--- src/rtl/breakout_motion_ctrl_pkg.sv ---
`default_nettype none
// ==== breakout_motion_ctrl_pkg : geometry, FSM states, direction encoding | rev 1.0 ====
package breakout_motion_ctrl_pkg;

  localparam int SCREEN_W    = 640;
  localparam int SCREEN_H    = 480;
  localparam int FRAME_LINE  = 480;
  localparam int BALL_SIZE   = 8;
  localparam int PADDLE_W    = 64;
  localparam int PADDLE_H    = 8;
  localparam int PADDLE_Y    = 440;
  localparam int PADDLE_STEP = 4;
  localparam int BALL_STEP   = 2;
  localparam int START_LIVES = 3;

  // 11-bit signed so that a step past column/row 0 shows up as a negative value
  typedef logic signed [10:0] coord_t;

  localparam coord_t C_SCREEN_W     = coord_t'(SCREEN_W);
  localparam coord_t C_SCREEN_H     = coord_t'(SCREEN_H);
  localparam coord_t C_BALL_SIZE    = coord_t'(BALL_SIZE);
  localparam coord_t C_PADDLE_W     = coord_t'(PADDLE_W);
  localparam coord_t C_PADDLE_H     = coord_t'(PADDLE_H);
  localparam coord_t C_PADDLE_Y     = coord_t'(PADDLE_Y);
  localparam coord_t C_PADDLE_STEP  = coord_t'(PADDLE_STEP);
  localparam coord_t C_BALL_STEP    = coord_t'(BALL_STEP);
  localparam coord_t C_PADDLE_MAX   = coord_t'(SCREEN_W - PADDLE_W);
  localparam coord_t C_BALL_MAX_X   = coord_t'(SCREEN_W - BALL_SIZE);
  localparam coord_t C_PARK_Y       = coord_t'(PADDLE_Y - BALL_SIZE);
  localparam coord_t C_PARK_OFS     = coord_t'((PADDLE_W - BALL_SIZE) / 2);
  localparam coord_t C_PADDLE_RESET = coord_t'((SCREEN_W - PADDLE_W) / 2);
  localparam logic [9:0] C_FRAME_LINE  = 10'(FRAME_LINE);
  localparam logic [1:0] C_START_LIVES = 2'(START_LIVES);

  localparam logic DIR_POS = 1'b1;
  localparam logic DIR_NEG = 1'b0;

  typedef enum logic [2:0] {
    ST_IDLE    = 3'd0,
    ST_PADDLE  = 3'd1,
    ST_BALL    = 3'd2,
    ST_COLLIDE = 3'd3,
    ST_COMMIT  = 3'd4
  } state_t;

  function automatic coord_t park_x(input coord_t pad);
    return pad + C_PARK_OFS;
  endfunction

endpackage
`default_nettype wire

--- src/rtl/breakout_motion_ctrl_tick.sv ---
`default_nettype none
// ==== frame_tick_detect : one-clock pulse on the first blank line of each frame | rev 1.0 ====
module frame_tick_detect
  import breakout_motion_ctrl_pkg::*;
(
  input  logic       clock_i,
  input  logic       reset_i,
  input  logic [9:0] pixelX_i,
  input  logic [9:0] pixelY_i,
  output logic       tick_o
);

  logic match_d;
  logic match_q;
  logic match_prev_q;

  assign match_d = (pixelX_i == 10'd0) && (pixelY_i == C_FRAME_LINE);

  always_ff @(posedge clock_i) begin
    if (reset_i) begin
      match_q      <= 1'b0;
      match_prev_q <= 1'b0;
    end else begin
      match_q      <= match_d;
      match_prev_q <= match_q;
    end
  end

  // pixelX sits at 0 for several system clocks; only the rising edge counts
  assign tick_o = match_q & ~match_prev_q;

endmodule
`default_nettype wire

--- src/rtl/breakout_motion_ctrl.sv ---
`default_nettype none
// ==== breakout_motion_ctrl : per-frame paddle/ball/collision scheduler run in vblank | rev 1.0 ====
module breakout_motion_ctrl
  import breakout_motion_ctrl_pkg::*;
(
  input  logic       clock_i,
  input  logic       reset_i,
  input  logic [9:0] pixelX_i,
  input  logic [9:0] pixelY_i,
  input  logic       btnLeft_i,
  input  logic       btnRight_i,
  input  logic       btnLaunch_i,
  output logic [9:0] ballX_o,
  output logic [9:0] ballY_o,
  output logic [9:0] paddleX_o,
  output logic [1:0] lives_o,
  output logic       gameOver_o,
  output logic       updateBusy_o
);

  state_t     state_q, state_d;
  coord_t     pad_q, pad_d, nx_q, nx_d, ny_q, ny_d;
  logic       dx_q, dx_d, dy_q, dy_d;
  logic       serve_q, serve_d, launch_q, launch_d, miss_q, miss_d;
  logic [9:0] ballx_q, ballx_d, bally_q, bally_d, paddlex_q, paddlex_d;
  logic [1:0] lives_q, lives_d;
  logic       over_q, over_d;
  logic       tick;
  coord_t     cur_x, cur_y, cur_pad;
  logic       paddle_hit;

  frame_tick_detect u_tick (
    .clock_i  (clock_i),
    .reset_i  (reset_i),
    .pixelX_i (pixelX_i),
    .pixelY_i (pixelY_i),
    .tick_o   (tick)
  );

  assign cur_x   = $signed({1'b0, ballx_q});
  assign cur_y   = $signed({1'b0, bally_q});
  assign cur_pad = $signed({1'b0, paddlex_q});

  assign paddle_hit = (ny_q + C_BALL_SIZE >= C_PADDLE_Y) && (ny_q <= C_PADDLE_Y + C_PADDLE_H) &&
                      (nx_q + C_BALL_SIZE > pad_q) && (nx_q < pad_q + C_PADDLE_W);

  always_comb begin
    state_d   = state_q;
    pad_d     = pad_q;
    nx_d      = nx_q;
    ny_d      = ny_q;
    dx_d      = dx_q;
    dy_d      = dy_q;
    serve_d   = serve_q;
    launch_d  = launch_q;
    miss_d    = miss_q;
    ballx_d   = ballx_q;
    bally_d   = bally_q;
    paddlex_d = paddlex_q;
    lives_d   = lives_q;
    over_d    = over_q;
    case (state_q)
      ST_IDLE: begin
        if (tick && !over_q) state_d = ST_PADDLE;
      end
      ST_PADDLE: begin
        state_d = ST_BALL;
        pad_d   = cur_pad;
        if (btnLeft_i && !btnRight_i)
          pad_d = (cur_pad < C_PADDLE_STEP) ? '0 : cur_pad - C_PADDLE_STEP;
        else if (btnRight_i && !btnLeft_i)
          pad_d = (cur_pad > C_PADDLE_MAX - C_PADDLE_STEP) ? C_PADDLE_MAX : cur_pad + C_PADDLE_STEP;
      end
      ST_BALL: begin
        state_d  = ST_COLLIDE;
        launch_d = 1'b0;
        miss_d   = 1'b0;
        if (serve_q) begin
          nx_d = park_x(pad_q);
          ny_d = C_PARK_Y;
          if (btnLaunch_i) begin
            launch_d = 1'b1;
            dx_d     = DIR_POS;
            dy_d     = DIR_NEG;
          end
        end else begin
          nx_d = (dx_q == DIR_POS) ? cur_x + C_BALL_STEP : cur_x - C_BALL_STEP;
          ny_d = (dy_q == DIR_POS) ? cur_y + C_BALL_STEP : cur_y - C_BALL_STEP;
        end
      end
      ST_COLLIDE: begin
        state_d = ST_COMMIT;
        // serve_q is still set on the launch frame, so motion waits a frame
        if (!serve_q) begin
          if (nx_q[10]) begin
            nx_d = '0;
            dx_d = DIR_POS;
          end else if (nx_q + C_BALL_SIZE > C_SCREEN_W) begin
            nx_d = C_BALL_MAX_X;
            dx_d = DIR_NEG;
          end
          if (ny_q[10]) begin
            ny_d = '0;
            dy_d = DIR_POS;
          end else if (dy_q == DIR_POS && paddle_hit) begin
            ny_d = C_PARK_Y;
            dy_d = DIR_NEG;
          end
          if (ny_q >= C_SCREEN_H) begin
            miss_d = 1'b1;
            nx_d   = park_x(pad_q);
            ny_d   = C_PARK_Y;
            dx_d   = DIR_POS;
            dy_d   = DIR_NEG;
          end
        end
      end
      ST_COMMIT: begin
        state_d   = ST_IDLE;
        paddlex_d = pad_q[9:0];
        ballx_d   = nx_q[9:0];
        bally_d   = ny_q[9:0];
        serve_d   = miss_q | (serve_q & ~launch_q);
        launch_d  = 1'b0;
        miss_d    = 1'b0;
        if (miss_q) begin
          lives_d = lives_q - 2'd1;
          over_d  = (lives_q == 2'd1);
        end
      end
      default: state_d = ST_IDLE;
    endcase
  end

  always_ff @(posedge clock_i) begin
    if (reset_i) begin
      state_q   <= ST_IDLE;
      pad_q     <= C_PADDLE_RESET;
      nx_q      <= park_x(C_PADDLE_RESET);
      ny_q      <= C_PARK_Y;
      dx_q      <= DIR_POS;
      dy_q      <= DIR_NEG;
      serve_q   <= 1'b1;
      launch_q  <= 1'b0;
      miss_q    <= 1'b0;
      paddlex_q <= C_PADDLE_RESET[9:0];
      ballx_q   <= park_x(C_PADDLE_RESET) & 11'h3FF;
      bally_q   <= C_PARK_Y[9:0];
      lives_q   <= C_START_LIVES;
      over_q    <= 1'b0;
    end else begin
      state_q   <= state_d;
      pad_q     <= pad_d;
      nx_q      <= nx_d;
      ny_q      <= ny_d;
      dx_q      <= dx_d;
      dy_q      <= dy_d;
      serve_q   <= serve_d;
      launch_q  <= launch_d;
      miss_q    <= miss_d;
      paddlex_q <= paddlex_d;
      ballx_q   <= ballx_d;
      bally_q   <= bally_d;
      lives_q   <= lives_d;
      over_q    <= over_d;
    end
  end

  assign ballX_o      = ballx_q;
  assign ballY_o      = bally_q;
  assign paddleX_o    = paddlex_q;
  assign lives_o      = lives_q;
  assign gameOver_o   = over_q;
  assign updateBusy_o = (state_q != ST_IDLE);

endmodule
`default_nettype wire
--- config.mk ---
export PLATFORM = asap7
export DESIGN_NAME = breakout_motion_ctrl
export DESIGN_NICKNAME = d
export VERILOG_FILES = /design/src/rtl/breakout_motion_ctrl_pkg.sv /design/src/rtl/breakout_motion_ctrl_tick.sv /design/src/rtl/breakout_motion_ctrl.sv
export SDC_FILE = /design/constraint.sdc
export NUM_CORES = 1
export LEC_CHECK = 0
export BUFFER_PORTS_ARGS = -buffer_cell BUFx4_ASAP7_75t_R
export CAP_MARGIN = 40
export CORE_ASPECT_RATIO = 0.5
export CORE_MARGIN = 1
export CORE_UTILIZATION = 60
export CORNER = BC
export CTS_CLUSTER_DIAMETER = 20
export DETAILED_ROUTE_END_ITERATION = 6
export HOLD_SLACK_MARGIN = 5.0
export PLACE_DENSITY = 0.92
export SLEW_MARGIN = 30
export SYNTH_ARGS = -nofsm -noshare
export SYNTH_HDL_FRONTEND = slang
export SYNTH_SLANG_ARGS = --single-unit
export TNS_END_PERCENT = 5
--- constraint.sdc ---
# times in ps, capacitances in fF
create_clock -name clock_i -period 370 [get_ports clock_i]
set_input_delay 18.5 -clock clock_i [delete_from_list [all_inputs] [get_ports clock_i]]
set_output_delay 18.5 -clock clock_i [all_outputs]
set_load 1 [all_outputs]
## Yosys cells after proc, flatten, opt, wreduce, memory -nomap -nowiden

Cells that the tools add are included.

| storage, ports and cells | value |
|---|---|
| flip-flop bits (word level) | 76 |
| bits in latches | 0 |
| memory bits (writable) | 0 |
| memory bits (read-only) | 0 |
| input port bits | 25 |
| output and inout port bits | 34 |
| logic and storage cells | 120 |
| memories | 0 |

| operators by class | value |
|---|---|
| add/subtract/negate cells | 11 |
| multipliers | 0 |
| div/mod/pow operators | 0 |
| magnitude comparators | 8 |
| eq/ne operators | 13 |
| shift operators | 0 |
| multiplexer cells | 40 |
| bitwise logic cells | 5 |
| reductions and logical operators | 25 |

Operators by type and width:

| operator | number |
|---|---|
| two-way mux 11 bit | 12 |
| one-hot mux 11 bit (2 select lines) | 2 |
| two-way mux 10 bit | 4 |
| adder 10 x 2 -> 11 bit, second input constant | 2 |
| adder 11 x 5 -> 11 bit, second input constant | 2 |
| >= comparator 11 x 10 -> 1 bit, second input constant | 2 |
| subtractor 10 x 2 -> 11 bit, second input constant | 2 |
| two-way mux 1 bit | 16 |
| one-hot mux 3 bit (4 select lines) | 1 |
| adder 10 x 3 -> 11 bit, second input constant | 1 |
| adder 11 x 6 -> 11 bit, second input constant | 1 |
| adder 11 x 8 -> 11 bit, second input constant | 1 |
| > comparator 11 bit | 1 |
| > comparator 11 bit, second input constant | 1 |
| <= comparator 11 x 10 -> 1 bit, second input constant | 1 |
| < comparator 11 bit | 1 |
| subtractor 10 x 3 -> 11 bit, second input constant | 1 |
| == test 10 x 9 -> 1 bit, second input constant | 1 |
| > comparator 10 bit, second input constant | 1 |
| zero test 10 bit | 1 |
| < comparator 10 x 3 -> 1 bit, second input constant | 1 |
| inequality test 2 bit, second input constant | 5 |
| AND reduction 5 bit | 2 |
| AND reduction 3 bit | 3 |
| other kinds (18) | 37 |

## Logic depth before layout (Yosys ltp)

Gate-level depths: netlist of the first run.

| logic depth | value |
|---|---|
| word-level depth | 11 |
| mapped depth | 12 |
| gate-level depth less buffers | 11 |

## By module

A second synthesis of the first run with hierarchy kept.

| second synthesis, totals | value |
|---|---|
| cells, all modules | 640 |
| area, all modules | 75.874 um^2 |

Modules (own cells, without submodules):

| module | times used | cells an instance | area each (um^2) | seq. area each (um^2) |
|---|---|---|---|---|
| breakout_motion_ctrl | 1 | 626 | 74.198 | 21.287 |
| frame_tick_detect | 1 | 14 | 1.677 | 0.583 |

## Worst setup path after synthesis of the first run

Ideal clock, no wire load.

| timing path | value |
|---|---|
| path type | flip-flop to flip-flop |
| from | register nx_q[6] |
| to | register ny_q[1] |
| library setup time | 15.4 ps |
| data arrival time | 257.0 ps |
| data required time | 354.6 ps |
| path slack | 97.6 ps |
| stages on the path, launching flop included | 13 |
| path buffers | 3 |
| clock period less this slack | 272.4 ps |
| cells stage by stage | DFFHQNx1 -> BUFx6f -> OR4x1 -> BUFx6f -> XNOR2x1 -> AO211x2 -> OA211x2 -> OAI21x1 -> AO221x1 -> AOI22x1 -> OAI21x1 -> BUFx6f -> AO32x2 |

| on the way | value |
|---|---|
| longest elaborated chain between the ends | 7 |
| elaborated cells on any way between the ends | 8 |
| those cells by class | add/sub (1); order compare (2); eq/ne (1); reduce/logical (4) |

Ends and longest elaborated chain:

| element | line | source |
|---|---|---|
| start: declaration | breakout_motion_ctrl.sv:22 | `coord_t pad_q, pad_d, nx_q, nx_d, ny_q, ny_d;` |
| start signal: assignment | breakout_motion_ctrl.sv:139 | `nx_q <= park_x(C_PADDLE_RESET);` |
| start signal: assignment | breakout_motion_ctrl.sv:154 | `nx_q <= nx_d;` |
| adder 11 x 5 -> 11 bit | breakout_motion_ctrl.sv:45 | `(nx_q + C_BALL_SIZE > pad_q) && (nx_q < pad_q + C_PADDLE_W);` |
| > comparator 11 bit | breakout_motion_ctrl.sv:45 |  |
| logical AND 1 bit | breakout_motion_ctrl.sv:44 | `assign paddle_hit = (ny_q + C_BALL_SIZE >= C_PADDLE_Y) && (ny_q <= C_PADDLE_Y + C_PADDLE_H) &&` |
| logical AND 1 bit * | breakout_motion_ctrl.sv:45 |  |
| logical AND 1 bit * | breakout_motion_ctrl.sv:105 | `end else if (dy_q == DIR_POS && paddle_hit) begin` |
| inequality test 4 bit (no source line) * | -- |  |
| AND reduction 3 bit (no source line) * | -- |  |
| end signal: assignment | breakout_motion_ctrl.sv:155 | `ny_q <= ny_d;` |
| end: declaration | breakout_motion_ctrl.sv:22 |  |

Every way passes the cells marked *; elsewhere a longest branch is shown, timed or not.
A chain may end at the register's enable or synchronous reset.

## Worst setup path in the final report of the first run

| timing path | value |
|---|---|
| from | register nx_q[3] |
| to | register dy_q |

| on the way | value |
|---|---|
| longest elaborated chain between the ends | 7 |
| elaborated cells on any way between the ends | 8 |
| those cells by class | add/sub (1); order compare (2); eq/ne (1); reduce/logical (4) |

Ends and longest elaborated chain:

| element | line | source |
|---|---|---|
| adder 11 x 5 -> 11 bit | breakout_motion_ctrl.sv:45 |  |
| > comparator 11 bit | breakout_motion_ctrl.sv:45 |  |
| logical AND 1 bit | breakout_motion_ctrl.sv:44 |  |
| logical AND 1 bit * | breakout_motion_ctrl.sv:45 |  |
| logical AND 1 bit * | breakout_motion_ctrl.sv:105 |  |
| inequality test 4 bit (no source line) * | -- |  |
| AND reduction 5 bit (no source line) * | -- |  |
| end signal: assignment | breakout_motion_ctrl.sv:157 | `dy_q <= dy_d;` |
| end: declaration | breakout_motion_ctrl.sv:23 | `logic dx_q, dx_d, dy_q, dy_d;` |

Marked as above.

==> results of run 1 <==
metal layers:
layer	part of all wire [%]	routed length, microns	vias to the layer above
M2	35	591	3221
M6	0.060	1	0
M5	2.7	45	3
M1	-	-	2323
M4	16	265	62
M3	46	769	469
M7	0	0	-
cells in the mapped netlist (all sizes together):
library cell / instances
OA21: 26
AND4: 15
AOI211: 4
MAJ: 3
AO31: 1
AO221: 12
OA211: 48
OR3: 23
BUF: 55
OAI21: 12
OR4: 17
FA: 2
AND2: 19
DFFHQN: 75
INV: 90
AO211: 6
AND5: 2
AO21: 48
XNOR2: 31
XOR2: 8
AOI21: 8
AO22: 3
AO32: 10
AND3: 26
NOR3: 1
NAND2: 65
OR5: 6
NOR2: 22
OA22: 3
OR2: 12
OAI22: 3
AOI22: 3
flip-flops by register name, summed over array words and instances (netlist names), 2 cells and up:
signal and cells:
ballX_o 10, ballY_o 10, lives_o 2, nx_q 11, ny_q 11, pad_q 10
paddleX_o 10, state_q 3
worst reg2reg max path, stage by stage, from the launching register on:
cell and delay, ps:
DFFHQNx1 57, OR4x1 54, XNOR2x1 25, AO211x2 19
OA211x2 30, OAI21x1 7, AO221x1 23, AOI22x1 19
OAI21x1 40, OA211x2 31
cells in the final DEF, fill, tap and decap left out, drive strengths merged, types with 3 or more instances in the layout:
cell,instances
AND2,19
AND3,26
AND4,15
AO21,48
AO211,6
AO22,3
AO221,12
AO32,10
AOI21,8
AOI211,4
AOI22,3
BUF,85
DFFHQN,75
INV,90
MAJ,3
NAND2,65
NOR2,22
OA21,26
OA211,48
OA22,3
OAI21,12
OAI22,3
OR2,12
OR3,23
OR4,17
OR5,6
XNOR2,31
XOR2,8
cell families after synthesis:
kind of cell / synth area share [%]
compound gates: 27.85
simple gates: 24.32
fa+ha+maj: 1.024
buf+inv: 10.87
xor+xnor: 8.006
flops: 27.93
stage by stage:
step	power (mW)	hold WS [ps]	setup WS, ps	utilization [%]	area, sq um
6_report	0.5591	11.02	57.21	66.91	84.30
5_1_grt	0.5684	9.390	48.74	66.91	84.30
4_1_cts	0.5598	10.03	60.05	66.91	84.30
3_5_place_dp	0.3350	34.77	58.20	65.09	82.01
3_3_place_gp	0.3348	34.89	63.48	65.09	82.01
2_1_floorplan	0.3254	24.43	97.64	-	78.31
final timing paths:
kind / from / endpoint
min reg2reg: u_tick.match_q / u_tick.match_prev_q
min: btnLaunch_i / launch_q
max reg2reg: nx_q[3] / dy_q
max: nx_q[3] / dy_q
report_power, final:
| group | leakage [nW] | total (mW) | switching, mW | internal [mW] |
|---|---|---|---|---|
| Clock | 1.59 | 0.235 | 0.106 | 0.129 |
| Combinational | 50.4 | 0.0203 | 0.00956 | 0.0107 |
| Sequential | 11.3 | 0.304 | 0.000000256 | 0.304 |
| Total | 63.2 | 0.559 | 0.116 | 0.443 |
final cells by class:
| cell class | count | area (sq um) | share of cell area [%] |
|---|---|---|---|
| clock buffers | 15 | 1.925 | 2.283 |
| inverters | 90 | 3.937 | 4.670 |
| multi-input cells | 439 | 47.92 | 56.85 |
| flip-flops and latches | 75 | 21.87 | 25.94 |
| well taps | 58 | 1.691 | 2.006 |
| repair buffers | 70 | 6.955 | 8.250 |
==> key figures, run 1 <==
Logic synthesis
  • Syn Nets: 686
  • Largest area contributor in the netlist: DFFHQNx1
  • Yosys warns: 1
  • Syn Inst Count: approximately 660
  • Seq cells post-synth: 75
  • Syn avg cell area: 0.1188 sq um
  • Share of the synthesized area in the top cell type: 27.93%
  • Netlist cell types: 39
  • Netlist area before placement: 78.31 sq um
  • Post-synthesis sequential area ratio: approximately 28%
  • Synth top area cells: DFFHQNx1, NAND2x1, OA211x2, XNOR2x2, AO21x1

Global routing
  • GRT Util Overall: 11.33%
  • GRT M2 Usage: 26.59%
  • Total global routing overflow: 0
  • First-pass GRT wire length: 2673 microns
  • Largest net degree at the start of global routing: 45
  • Global routing's busiest layer: M2
  • M3 usage: 21.18%
  • M4 Track Usage GR: under 10%
  • Vias in the first global route: between 5000 and 6000

Worst hold path
  • WHS Path Cells: 4
  • Hold Path Class: in2reg

Placement
  • Placed cells: 727
  • Placer Congestion: 0.5804
  • IO Port Bufs: 58
  • Detail Placement HPWL: 1221 microns

Setup path
  • WP depth: 9
  • Cell count of the worst reg-to-reg path: 9
  • Crit Path Max Fanout: 11
  • WS Path Type: reg2reg
  • Delay-heaviest family, CP: compound AO/OA/AOI/OAI gates
  • Crit-path cells: OR4x1 > XNOR2x1 > AO211x2 > OA211x2 > OAI21x1 > AO221x1 > AOI22x1 > OAI21x1 > OA211x2
  • CP max stage cell: DFFHQNx1
  • Setup slack, reg-to-reg: between 50 and 60 ps
  • Startpoint types: flip-flop
  • Worst path required time: 411 ps
  • Worst setup EP type: flip-flop
  • CP arrival: 353 ps
  • WP buf/inv: 0
  • CP max stage delay: 57 ps

Clock network
  • Clk slew on worst S/H paths: 17 ps
  • TritonCTS Buffers: 9
  • Setup bufs post-CTS: 0
  • CTS Buffer Depth: 2
  • Sink Count: 75
  • Hold-fix buffers at CTS: 5
  • Cts repair resizes: 0
  • Worst skew pair latency: 48 ps
  • CTS tree: done
  • Root Driver: BUFx4
  • Htree depth: 3

Floorplanning
  • Starting Density: about 62%
  • Core area: 126.0 sq um
  • FP Rows: 29
  • Die ar.: 183.0 sq um
  • Die Ht: 10.08 microns
  • Num ports: 59
  • Die W: 18.16 microns

Routing
  • Post-route ant nets: 0
  • DRC: 0
  • Total number of vias: 6078
  • WL/cell: 2.240 microns
  • Total Wirelength: 1673 microns
  • Initial DRC count: 206
  • DR vias/cell: 8.137
  • First drt pass iteration count: 4

Timing
  • Worst-Margin Slew: 131.6 ps
  • Final Max Tran Viols: 0
  • Worst slew margin: between 50% and 60%
  • Setup tns final: 0 ps
  • Post-route minimum period: 312.8 ps
  • Final setup fails: 0
  • Crit share post-route: 84.54%
  • Final Hold Viols: 0
  • Fin Clk Skew: 2.837 ps
  • RSZ-0062 raised after global routing: false
  • Max Fclk: 3197 MHz

Layout
  • Share of cells above drive strength 1: 35.85%
  • P&R area growth vs syn: 7.653%
  • Nets@finish: 712
  • Filler instances: between 500 and 600
  • ANT cells: 0
  • Fin cells: 747

Pwr
  • Cell leakage power: 63.25 nW
  • Pwr dens: 6632 nW/um^2
  • Max VDD drop: about 0.0029 V

Outcome
  • Status: complete, no violations

Run
  • Max Cap Viol: 0
Note: power is estimated with default switching activity, not from simulation.
==> run 2: changes to the inputs <==
ABC_AREA = 1   (was default)
clock period = 290 ps   (was 370 ps; I/O delays follow)
==> key figures, run 2 <==
Outcome
  • Status: complete, no violations

Clock network
  • Worst skew pair latency: 50 ps (about the same)
  • Root Driver: BUFx4
  • Setup bufs post-CTS: 0 (unchanged)
  • Sink Count: 75 (unchanged)
  • Htree depth: 3 (unchanged)
  • CTS Buffer Depth: 2 (unchanged)
  • TritonCTS Buffers: 9 (unchanged)
  • Clk slew on worst S/H paths: 22 ps (+5 ps)
  • CTS tree: done

Placement
  • Detail Placement HPWL: 1264 microns (+3.5%)
  • IO Port Bufs: 58 (unchanged)
  • Placer Congestion: 0.5859 (+0.95%)

Setup path
  • Worst path required time: 332 ps (-79 ps)
  • FF-to-FF Start: nx_q[6]
  • Worst R2R End: ny_q[1]
  • Cell count of the worst reg-to-reg path: 13 (+4)
  • WP buf/inv: 3 (+3)
  • Critical path destination: ny_q[1]
  • CP max stage cell: DFFHQNx1
  • Setup slack, reg-to-reg: 12 ps (-46 ps)
  • WS Path Type: reg2reg
  • Crit path launch: nx_q[6]
  • WP depth: 13 (+4)
  • Startpoint types: flip-flop
  • Crit-path cells: INVx2 > NAND3x2 > NOR3x1 > XOR2x2 > AND2x4 > NOR2x2 > INVx2 > NOR2x1 > NAND2x1 > AOI21x1 > BUFx3 > NOR2x1 > OA21x2
  • CP arrival: 320 ps (-33 ps)
  • Crit Path Max Fanout: 10 (-1)
  • CP max stage delay: 46 ps (-12 ps)
  • Worst setup EP type: flip-flop
  • Delay-heaviest family, CP: simple AND/OR/NAND/NOR gates

Pwr
  • Pwr dens: 8062 nW/um^2 (+22%)
  • Max VDD drop: 0.003242 V (+12%)
  • Total chip power: 0.7302 mW (+31%)
  • Cell leakage power: 69.10 nW (+9.3%)

Logic synthesis
  • Syn avg cell area: 0.1177 sq um (-0.93%)
  • Yosys warns: 1 (unchanged)
  • Synth top area cells: DFFHQNx1, OA21x2, AO21x1, XOR2x2, NOR2x1
  • Syn Inst Count: 689 (+4.6%)
  • Asr flop ratio synth: 0% (unchanged)
  • Synth cell count leaders: INVx1, AO21x1, DFFHQNx1
  • Largest area contributor in the netlist: DFFHQNx1
  • Share of the synthesized area in the top cell type: 26.96% (-0.96 points)
  • Syn Nets: 716 (+4.4%)
  • Seq cells post-synth: 75 (unchanged)
  • Netlist cell types: 39 (unchanged)
  • Post-synthesis sequential area ratio: 26.96% (-0.96 points)
  • Ys flop type: DFFHQNx1
  • Top-count cell post-synth: INVx1
  • Netlist area before placement: 81.11 sq um (+3.6%)

Timing
  • Worst slew margin: 68.81% (+9.9 points)
  • Setup tns final: 0 ps (unchanged)
  • Worst-Margin Slew: 99.82 ps (-31.74 ps)
  • RSZ-0062 raised after global routing: false
  • Final Max Tran Viols: 0 (unchanged)
  • Final setup fails: 0 (unchanged)
  • Crit share post-route: 96.01% (+11 points)
  • Fin Clk Skew: 4.398 ps (+1.562 ps)
  • Final Hold Viols: 0 (unchanged)
  • Max Fclk: 3592 MHz (+12%)
  • Post-route minimum period: 278.4 ps (-34.37 ps)

Layout
  • Filler instances: 643 (+7.7%)
  • Commonest non-fill, non-tap cell in the layout: INVx1
  • Share of cells above drive strength 1: 35.53% (-0.32 points)
  • P&R area growth vs syn: 11.67%
  • Regs by FF count: nx_q (11), ny_q (11)
  • Nets@finish: 782 (+9.8%)
  • Commonest non-fill, non-tap cells in the layout: INVx1, AO21x1, DFFHQNx1, OA21x2, BUFx4
  • ANT cells: 0 (unchanged)

Routing
  • DR vias/cell: 7.456 (-8.4%)
  • Post-route ant nets: 0 (unchanged)
  • DRC: 0 (unchanged)
  • Total Wirelength: 1692 microns (+1.1%)
  • Initial DRC count: 97 (-53%)
  • WL/cell: 2.063 microns (-7.9%)
  • First drt pass iteration count: 4 (unchanged)
  • Total number of vias: 6114 (+0.59%)

Worst hold path
  • Hold Path Class: in2reg

Floorplanning
  • Die ar.: 188.5 sq um (+3.0%)
  • Die W: 18.44 microns (+1.6%)
  • Die Ht: 10.22 microns (+1.4%)
  • Num ports: 59 (unchanged)
  • Starting Density: 61.00% (-1.2 points)
  • Core area: 133.0 sq um (+5.5%)
  • FP Rows: 30 (+3.4%)

Run
  • Max Cap Viol: 0 (unchanged)

Global routing
  • Vias in the first global route: 5708 (+3.1%)
  • Total global routing overflow: 0 (unchanged)
  • GRT Util Overall: 11.17% (-0.16 points)
  • First-pass GRT wire length: 2701 microns (+1.0%)
  • Largest net degree at the start of global routing: 31 (-31%)
## run 2: changes by cell type after synthesis, moves of 17 or more
cell     delta
XOR2x2     +24
NAND2x1    -20
BUFx2      -24
OA21x2     +46
OA211x2    -47
AOI21x1    +28
AO21x1     +35
NOR2x1     +30
OR3x1      -17
## run 2: worst min-delay path by stage
stage,from,endpoint,slack [ps],depth (start not counted)
3_5_place_dp,ballY_o[0],ballY_o[0],36,1
6_report,reset_i,ny_q[10],10,3
5_1_grt,reset_i,nx_q[10],9,3
4_1_cts,reset_i,nx_q[10],7,3
2_1_floorplan,pixelX_i[5],u_tick.match_q,22,2
3_3_place_gp,ballY_o[0],ballY_o[0],36,1
## run 2: power breakdown
group | switching [mW] | leakage, nW | total (mW) | internal (mW)
sequential | 0.00000491 | 11.3 | 0.386 | 0.386
combinational | 0.0175 | 56.2 | 0.0374 | 0.0199
clock | 0.164 | 1.62 | 0.306 | 0.142
total | 0.182 | 69.1 | 0.730 | 0.548
## run 2: kinds of logic after synthesis
kind of cell | after synthesis | synth area share, %
buffers and inverters | 131 | 8.952
AOI/OAI and AO/OA | 234 | 30.13
DFF | 75 | 26.96
and+or+nand+nor | 198 | 23.84
xor gates and xnor gates | 47 | 9.294
adders and majority gates | 4 | 0.8269
## run 2: tightest hold or removal path, delay by kind of cell
| kind | cells | cell delay [ps] |
|---|---|---|
| buffers and inverters | 2 | 41 |
| AOI/OAI and AO/OA | 1 | 10 |
## run 2: what timing repair did
action                                  CTS  global route
gates resized for setup                   0             0
endpoints found under the setup margin    0             0
hold buffers                              9             0
endpoints found under the hold margin     9             0
## run 2: layer usage
metal  GRT usage (%)  wire length [microns]  vias up
M4             2.961                    189       51
M6                 0                      0        0
M7                 0                      0        -
M5             2.097                     44        0
M1                 -                      -     2408
M2             25.59                    618     3258
M3             23.28                    839      397
## run 2: area by class of cell
| cell class | count | area, sq um | share of cell area (%) |
|---|---|---|---|
| multi-input combinational | 483 | 51.98 | 57.39 |
| sequential | 75 | 21.87 | 24.15 |
| timing repair buffer | 85 | 8.209 | 9.063 |
| inverter | 101 | 4.578 | 5.055 |
| tap | 60 | 1.750 | 1.932 |
| clock buffer | 11 | 1.473 | 1.626 |
| clock inverter | 5 | 0.7144 | 0.7888 |
## run 2: stage by stage
stage                     hold slack, ps  cells  util [%]  instance area (sq um)  setup slack (ps)
final                              9.567    820     68.11                  90.57             11.58
after global routing               8.683    820     68.11                  90.57             5.316
after CTS                          6.783    820     68.11                  90.57             15.16
after detailed placement           36.39    795     65.98                  87.73             11.23
after global placement             36.10    795     65.98                  87.73             18.20
after floorplan                    21.73    689         -                  81.11             19.69
==> run 3: changes to the inputs <==
REMOVE_ABC_BUFFERS = 1   (was default)
==> key figures, run 3 (synthesis results as in run 2) <==
Pwr
  • Sw frac: 21.18% (-3.7 points)
  • Gate power share: 4.7% (-0.4 points)
  • Cell leakage power: 69.47 nW (+0.54%)
  • Total chip power: 0.7969 mW (+9.1%)
  • Reg power frac: 48.5% (-4.4 points)
  • Psw: 0.1688 mW (-7.1%)
  • Pwr dens: 8755 nW/um^2 (+8.6%)
  • Clock Power Share: 46.8% (+4.8 points)
  • Max VDD drop: 0.003723 V (+15%)
  • P_int: 0.6280 mW (+15%)

Timing
  • Final setup fails: 0 (unchanged)
  • Crit share post-route: 94.32% (-1.7 points)
  • Post-route minimum period: 273.5 ps (-4.894 ps)
  • Fin Clk Skew: 3.921 ps (-0.4769 ps)
  • Worst slew margin: 59.36% (-9.4 points)
  • Worst-Margin Slew: 130.0 ps (+30.22 ps)
  • RSZ-0062 raised after global routing: false
  • Final Hold Viols: 0 (unchanged)
  • Final Max Tran Viols: 0 (unchanged)
  • Max Fclk: 3656 MHz (+1.8%)

Setup path
  • Critical path destination: ny_q[1]
  • FF-to-FF Start: nx_q[5]
  • CP arrival: 315 ps (-5 ps)
  • Worst R2R End: ny_q[1]
  • Startpoint types: flip-flop
  • Crit-path cells: INVx1 > NAND3x2 > NOR3x1 > XOR2x2 > AND2x4 > NOR2x2 > INVx2 > NOR2x1 > NAND2x1 > AOI21x1 > BUFx3 > NOR2x1 > OA21x2
  • Delay-heaviest family, CP: simple AND/OR/NAND/NOR gates
  • Worst path required time: 331 ps (about the same)
  • CP max stage delay: 40 ps (-5 ps)
  • Setup slack, reg-to-reg: 16 ps (+5 ps)
  • Most frequent CP cell: NOR2x1
  • WP buf/inv: 3 (unchanged)
  • WP depth: 13 (unchanged)
  • Crit path launch: nx_q[5]
  • WS Path Type: reg2reg
  • Crit Path Max Fanout: 10 (unchanged)
  • Cell count of the worst reg-to-reg path: 13 (unchanged)
  • CP max stage cell: DFFHQNx1
  • Worst setup EP type: flip-flop

Routing
  • Initial DRC count: 121 (+25%)
  • Total Wirelength: 1634 microns (-3.4%)
  • WL/cell: 1.995 microns (-3.3%)
  • Post-route ant nets: 0 (unchanged)
  • Wire length on M2: 614 microns (-0.65%)
  • WL M4: 185 microns (-2.1%)
  • Total number of vias: 6127 (+0.21%)
  • Wire length on M3: 782 microns (-6.8%)
  • First drt pass iteration count: 4 (unchanged)
  • DR vias/cell: 7.481 (+0.33%)
  • DRC: 0 (unchanged)

Floorplanning
  • Num ports: 59 (unchanged)
  • Die Ht: 10.22 microns (unchanged)
  • Die W: 18.44 microns (unchanged)
  • FP Rows: 30 (unchanged)
  • Core area: 133.0 sq um (unchanged)
  • Starting Density: 61.00% (unchanged)
  • Die ar.: 188.5 sq um (unchanged)

Layout
  • Regs by FF count: nx_q (11), ny_q (11)
  • ANT cells: 0 (unchanged)
  • P&R area growth vs syn: 12.22%
  • Commonest non-fill, non-tap cell in the layout: INVx1
  • Fin cells: 819 (-0.12%)
  • Filler instances: 638 (-0.78%)
  • Share of cells above drive strength 1: 35.44% (-0.085 points)
  • Nets@finish: 781 (-0.13%)
  • Commonest non-fill, non-tap cells in the layout: INVx1, AO21x1, DFFHQNx1, OA21x2, BUFx4

Clock network
  • Worst skew pair latency: 49 ps (about the same)
  • TritonCTS Buffers: 9 (unchanged)
  • CTS Buffer Depth: 2 (unchanged)
  • Root Driver: BUFx4
  • Sink Count: 75 (unchanged)
  • Htree depth: 3 (unchanged)
  • CTS tree: done
  • Clk slew on worst S/H paths: 21 ps (about the same)
  • Cts repair resizes: 0 (unchanged)

Outcome
  • Status: complete, no violations

Placement
  • IO Port Bufs: 58 (unchanged)
  • Detail Placement HPWL: 1239 microns (-2.0%)
  • Placed cells: 794 (-0.13%)
  • Placer Congestion: 0.5861 (about the same)

Global routing
  • GRT Util Overall: 10.73% (-0.44 points)
  • Vias in the first global route: 5649 (-1.0%)
  • First-pass GRT wire length: 2615 microns (-3.2%)
  • Total global routing overflow: 0 (unchanged)
  • Largest net degree at the start of global routing: 31 (unchanged)

Worst hold path
  • Hold Path Class: in2reg

Run
  • Max Cap Viol: 0 (unchanged)
-- run 3: layout make-up --
type | instances | area, sq um | share of cell area, %
Multi-Input combinational cell | 483 | 51.98 | 57.10
Sequential cell | 75 | 21.87 | 24.03
Timing Repair Buffer | 84 | 8.121 | 8.922
Inverter | 101 | 4.578 | 5.030
Clock buffer | 14 | 2.333 | 2.563
Tap cell | 60 | 1.750 | 1.922
Clock inverter | 2 | 0.3937 | 0.4325
-- run 3: worst min-delay path by stage --
stage | cells after the start | end | start
after floorplan | 1 | dy_q | reset_i
after CTS | 3 | dy_q | reset_i
final | 3 | nx_q[10] | reset_i
after global routing | 3 | ny_q[10] | reset_i
after detailed placement | 1 | u_tick.match_prev_q | u_tick.match_q
after global placement | 1 | u_tick.match_prev_q | u_tick.match_q
-- run 3: power by group through the flow --
stage                     logic, mW  registers [mW]  clock network, mW
after floorplan              0.0172           0.403                  0
final                        0.0374           0.387              0.373
after global routing         0.0390           0.386              0.384
after detailed placement     0.0353           0.403                  0
after global placement       0.0349           0.403                  0
after CTS                    0.0374           0.387              0.374
-- run 3: timing repair --
| item | 4_1_cts | 5_1_grt |
|---|---|---|
| hold buffers | 9 | 0 |
| endpoints found under the hold margin | 9 | 0 |
| setup buffers | 0 | 0 |
-- run 3: layer usage --
metal | global-route usage (%) | part of all wire (%) | vias up
M1 | - | - | 2407
M2 | 25.04 | 38 | 3294
M3 | 22.11 | 48 | 369
M4 | 2.591 | 11 | 55
M5 | 2.074 | 2.8 | 2
M6 | 0 | 0.18 | 0
M7 | 0 | 0 | -
-- run 3: worst register-to-register path: stages (launching register included) --
cell and delay (ps):
DFFHQNx1 40, INVx1 22, NAND3x2 29, NOR3x1 26
XOR2x2 34, AND2x4 15, NOR2x2 10, INVx2 6
NOR2x1 9, NAND2x1 12, AOI21x1 8, BUFx3 27
NOR2x1 13, OA21x2 17
-- run 3: stage by stage --
| step | setup TNS, ps | hold slack [ps] | cell area (sq um) | worst slack [ps] | utilization [%] |
|---|---|---|---|---|---|
| after detailed placement | 0 | 35.64 | 87.64 | 14.05 | 65.91 |
| after global routing | 0 | 6.867 | 91.02 | 3.100 | 68.45 |
| after floorplan | -43.58 | 9.234 | 78.43 | -8.075 | - |
| after global placement | 0 | 34.63 | 87.64 | 18.08 | 65.91 |
| after CTS | 0 | 7.708 | 91.02 | 18.83 | 68.45 |
| final | 0 | 8.632 | 91.02 | 16.47 | 68.45 |
